==> config.mk <==
export PLATFORM = ihp-sg13g2
export DESIGN_NAME = reg_file_flat
export DESIGN_NICKNAME = d
export VERILOG_FILES = /design/src/rtl/reg_file_pkg.sv /design/src/rtl/reg_file_if.sv /design/src/rtl/reg_file_reg32.sv /design/src/rtl/reg_file.sv /design/src/flat_wrapper.sv
export SDC_FILE = /design/constraint.sdc
export NUM_CORES = 2
export LEC_CHECK = 0
export ABC_AREA = 0
export BUFFER_PORTS_ARGS = -buffer_cell sg13g2_buf_4
export CELL_PAD_IN_SITES_DETAIL_PLACEMENT = 0
export CELL_PAD_IN_SITES_GLOBAL_PLACEMENT = 1
export CORE_MARGIN = 22
export CORE_UTILIZATION = 54
export DETAILED_ROUTE_END_ITERATION = 8
export GPL_TIMING_DRIVEN = 1
export HOLD_SLACK_MARGIN = 0.03
export PLACE_DENSITY = 0.84
export SLEW_MARGIN = 30
export SYNTH_ARGS = -nofsm -noshare
export SYNTH_HDL_FRONTEND = slang
export SYNTH_SLANG_ARGS = --single-unit
==> constraint.sdc <==
create_clock -name i_clk -period 1.8 [get_ports i_clk]
set_clock_uncertainty 0.2 [all_clocks]
set_input_delay 0.18 -clock i_clk [delete_from_list [all_inputs] [get_ports i_clk]]
set_output_delay 0.18 -clock i_clk [all_outputs]
set_load 0.005 [all_outputs]
==> src/rtl/reg_file_pkg.sv <==
// Shared widths, word/address types and the write-address decoder for reg_file.
// Latency: n/a (declarations and a pure combinational helper only).
// Backpressure: none; consumers are the register file interface and top.
package reg_file_pkg;

   localparam int DATA_W   = 32;
   localparam int ADDR_W   = 5;
   localparam int NUM_REGS = 32;

   typedef logic [DATA_W-1:0] data_t;
   typedef logic [ADDR_W-1:0] addr_t;

   // One-hot decode of a write address over R1..R31 only; address 0 decodes
   // to all zeros, which is what keeps R0 permanently unwritable.
   function automatic logic [NUM_REGS-1:1] decode_wr(input addr_t a);
      logic [NUM_REGS-1:1] res;
      res = '0;
      for (int i = 1; i < NUM_REGS; i++) begin
         res[i] = (a == addr_t'(i));
      end
      return res;
   endfunction

endpackage

==> src/rtl/reg_file_if.sv <==
// Read/write bus of the register file: two read ports and one write port.
// Latency: reads are combinational, writes land on the rising clock edge.
// Backpressure: none; every write with WrEn=1 is accepted on its edge.
interface reg_file_if;
   import reg_file_pkg::*;

   addr_t Ard1;
   addr_t Ard2;
   addr_t Awr;
   data_t Din;
   logic  WrEn;
   data_t Dout1;
   data_t Dout2;

   modport master (
      output Ard1, Ard2, Awr, Din, WrEn,
      input  Dout1, Dout2
   );

   modport slave (
      input  Ard1, Ard2, Awr, Din, WrEn,
      output Dout1, Dout2
   );

endinterface

==> src/rtl/reg_file_reg32.sv <==
// Single 32-bit storage register with load enable and synchronous clear.
// Latency: D captured on the rising edge when WE=1; Q is the registered value.
// Backpressure: none; clear wins over load on the same edge.
module reg32
   import reg_file_pkg::*;
(
   input  logic  i_clk,
   input  logic  i_rst_n,
   input  logic  i_we,
   input  data_t i_d,
   output data_t o_q
);

   data_t r_q;

   // Synchronous active-low clear has priority, so a write coinciding with reset is dropped.
   always_ff @(posedge i_clk) begin
      if (!i_rst_n) begin
         r_q <= '0;
      end else if (i_we) begin
         r_q <= i_d;
      end
   end

   assign o_q = r_q;

endmodule

==> src/rtl/reg_file.sv <==
// 32x32 register file, R0 hard-wired to zero, two combinational read ports.
// Latency: write visible on reads right after its edge; reads are zero-cycle.
// Backpressure: none. Define REG_FILE_BYPASS_EN to forward Din to a read
// port that addresses the register currently being written.
module reg_file
   import reg_file_pkg::*;
(
   input  logic      i_clk,
   input  logic      i_rst_n,
   reg_file_if.slave bus
);

   logic [NUM_REGS-1:1] w_we;
   data_t               w_q [NUM_REGS];
   data_t               w_rd1;
   data_t               w_rd2;

   // Per-register write strobes; the decoder never selects R0.
   assign w_we = decode_wr(bus.Awr) & {(NUM_REGS-1){bus.WrEn}};

   // R0 is a constant rather than storage.
   assign w_q[0] = '0;

   for (genvar g = 1; g < NUM_REGS; g++) begin : g_regs
      reg32 u_reg (
         .i_clk   (i_clk),
         .i_rst_n (i_rst_n),
         .i_we    (w_we[g]),
         .i_d     (bus.Din),
         .o_q     (w_q[g])
      );
   end

   // Read port 1: 32:1 mux over stored values, optionally overridden by the in-flight write.
   always_comb begin
      w_rd1 = w_q[bus.Ard1];
`ifdef REG_FILE_BYPASS_EN
      if (bus.WrEn && (bus.Awr != '0) && (bus.Awr == bus.Ard1)) begin
         w_rd1 = bus.Din;
      end
`endif
   end

   // Read port 2: identical, independent mux.
   always_comb begin
      w_rd2 = w_q[bus.Ard2];
`ifdef REG_FILE_BYPASS_EN
      if (bus.WrEn && (bus.Awr != '0) && (bus.Awr == bus.Ard2)) begin
         w_rd2 = bus.Din;
      end
`endif
   end

   assign bus.Dout1 = w_rd1;
   assign bus.Dout2 = w_rd2;

endmodule

==> src/flat_wrapper.sv <==
// flat-port wrapper written by rule: the top's interface ports become plain ports
module reg_file_flat import reg_file_pkg::*;
  (i_clk, i_rst_n, bus_Ard1, bus_Ard2, bus_Awr, bus_Din, bus_WrEn, bus_Dout1, bus_Dout2);
  reg_file_if bus_i ();
  input  logic i_clk;
  input  logic i_rst_n;
  input wire logic [$bits(bus_i.Ard1)-1:0] bus_Ard1;
  input wire logic [$bits(bus_i.Ard2)-1:0] bus_Ard2;
  input wire logic [$bits(bus_i.Awr)-1:0] bus_Awr;
  input wire logic [$bits(bus_i.Din)-1:0] bus_Din;
  input wire logic [$bits(bus_i.WrEn)-1:0] bus_WrEn;
  output wire logic [$bits(bus_i.Dout1)-1:0] bus_Dout1;
  output wire logic [$bits(bus_i.Dout2)-1:0] bus_Dout2;
  assign bus_i.Ard1 = bus_Ard1;
  assign bus_i.Ard2 = bus_Ard2;
  assign bus_i.Awr = bus_Awr;
  assign bus_i.Din = bus_Din;
  assign bus_i.WrEn = bus_WrEn;
  assign bus_Dout1 = bus_i.Dout1;
  assign bus_Dout2 = bus_i.Dout2;
  reg_file u_core (.i_clk(i_clk), .i_rst_n(i_rst_n), .bus(bus_i));
endmodule
==> flow_summary.ini <==
[floorplanning]
fp.dieH_um = 498
fp-row-count = 119
die_x_um = 498
initial_core_util = 0.545
n_tap_cell = 0
die-area_um2 = 248000
pin_count = 114
core_um2 = 204000

[cts]
cts_sinks = 992
cts-htree-levels = 5
clk_pin_slew_ns = 0.02
cts_tree = done
cts_made_buffers = 173
root_buffer = buf_16
clock_path_buffers = 4
clk_latency_ns = 0.41

[logic_synthesis]
avgSynthCellArea_um2 = 23.3
ys.flop_type = dfrbpq_1
yosysWarnings = 1
synthCells = 4774
ys_seq_area_frac = 0.437
synth_seq_cells = 992
syn-cell-area_um2 = 111000
ys_types = 35

[critical_path]
endpoint_kind = primary output
reg2reg_from = u_core.g_regs[2].u_reg.o_q[26]$_SDFFE_PN0P_
crit_path_max_fanout = 8
crit_path_start_kind = input port
crit_type = input port to primary output
startpoint = bus_Ard2[0]
cp_data_arrival_time_ns = 1.51
critPathRequiredTime_ns = 1.42

[power_and_ir_drop]
power_density_nw_per_um2 = 420
leakage_uw = 5.46
finalPower_uw = 56300
ir_drop_mv = 20.1

[timing]
slew-limit-headroom = 0.802
timing.hold.ws_ns = 0.183
post-route-period-util = 1.05
finalSetupViolations = 17
max_freq_mhz = 530
drv_fanout = 1
slew_violations = 0
fin_tns_setup_ns = -0.443
worst_pin_slew_ns = 0.497
min_period_ns = 1.89
rsz0062_at_grt = true
hold_viol = 0
setup_slack_ns = -0.0858

[worst_hold_path]
min_from = bus_Awr[1]
hold_path_class = input port to flop

[drt]
totalWireLength_um = 277000
ant_nets = 0
dr.pass1.iters = 5
drt_iter0_drc = 2944
vias_per_cell = 6.63
post_drt_wl_per_cell_um = 42.0
drc = 0
vias = 43700

[global_routing]
grt_pass1_wl_um = 392000
grt_max_degree = 17
grtUsageTotal = 0.140
grt_pass1_vias = 44800
antenna_found_initial = 3
grt_overflow = 0

[place]
place_hpwl_um = 210000
dp_slack_ns = -0.592
gp_congestion = 0.488
portBuffers = 113

[finish]
postLayoutCoreUtil = 0.657
synthToLayoutAreaGrowth_pct = 20.6
final_nets = 6645
largest_reg_flops = 992
n_antenna_cell = 0
drive_above_1_share = 0.182

[job]
cap_violations = 0

[status]
outcome = finished with violations
failed_checks = fanout limit, setup timing
metrics by stage:
stage               cells  instance area [um^2]
floorplan            5765                118000
global placement     6309                124000
detailed placement   6313                124000
CTS                  6575                134000
global route         6597                134000
finish               6597                134000
layer usage:
layer	GRT usage	share of wire	wire, um
Metal5	0.0000677	0.00082	227
Metal3	0.231	0.45	126000
Metal4	0.00713	0.045	12500
Metal2	0.333	0.50	138000
worst paths after layout:
path,endpoint,slack (ns),cells past startpoint
max,bus_Dout2[9],-0.09,9
min,u_core.g_regs[9].u_reg.o_q[28]$_SDFFE_PN0P_,0.18,6
max reg2reg,u_core.g_regs[2].u_reg.o_q[26]$_SDFFE_PN0P_,0.97,4
min reg2reg,u_core.g_regs[9].u_reg.o_q[15]$_SDFFE_PN0P_,0.20,2
critical path, cell delays in order:
cell and delay (ns):
buf_8 0.09, buf_16 0.09, buf_8 0.09, buf_8 0.11
mux4_1 0.23, mux2_1 0.14, a221oi_1 0.26, a21oi_2 0.17
buf_8 0.13
report_power, final:
group,internal (uW),switching [uW],total (uW)
Clock,14300,7280,21600
Combinational,2360,2150,4520
Sequential,30100,82.9,30200
what timing repair did:
action	CTS	global route
setup buffers	55	26
pin swaps	99	64
hold buffers	35	0
resized for setup	258	121
endpoints found under the setup margin	64	64
endpoints found under the hold margin	815	0
cloned	0	0
logic make-up (layout without fill, tap and decap cells):
family	Yosys count	in the layout	share of synthesized area
compound gates	280	280	0.0305
flops	992	992	0.437
simple gates	1265	1265	0.102
buf+inv	600	1432	0.0841
other cells	1	992	0.0000653
mux	1636	1636	0.346
cell usage after synthesis, types with 54 or more instances:
master / n / area (um^2)
mux2_1: 1193 / 21600
and2_1: 999 / 9060
dfrbpq_1: 992 / 48600
mux4_1: 441 / 16800
buf_1: 209 / 1520
buf_8: 134 / 3160
a221oi_1: 133 / 1930
buf_2: 99 / 898
buf_4: 99 / 1440
nor2_1: 77 / 559
nand2b_1: 56 / 508
a22oi_1: 55 / 597
a21oi_1: 54 / 490
cells in the final DEF (no fill, tap or decap), types with 44 or more instances in the layout:
cell type  instances
buf_8            247
dfrbpq_2         259
buf_2            190
and2_1           999
a22oi_1           55
nor2_1            71
dfrbpq_1         733
mux4_1           441
nand2b_1          56
nand2_1           44
tiehi            992
buf_1            553
buf_4            197
mux2_1          1192
buf_16           202
a221oi_1         133
area by class of cell:
class,instances,area [um^2]
inverter,8,54.4
clock buffer,177,8030
fill,9114,70000
sequential,992,49100
tie,992,7200
timing repair buffer,1247,16100
multi-input combinational,3181,53600
Note: power is estimated with default switching activity, not from simulation.
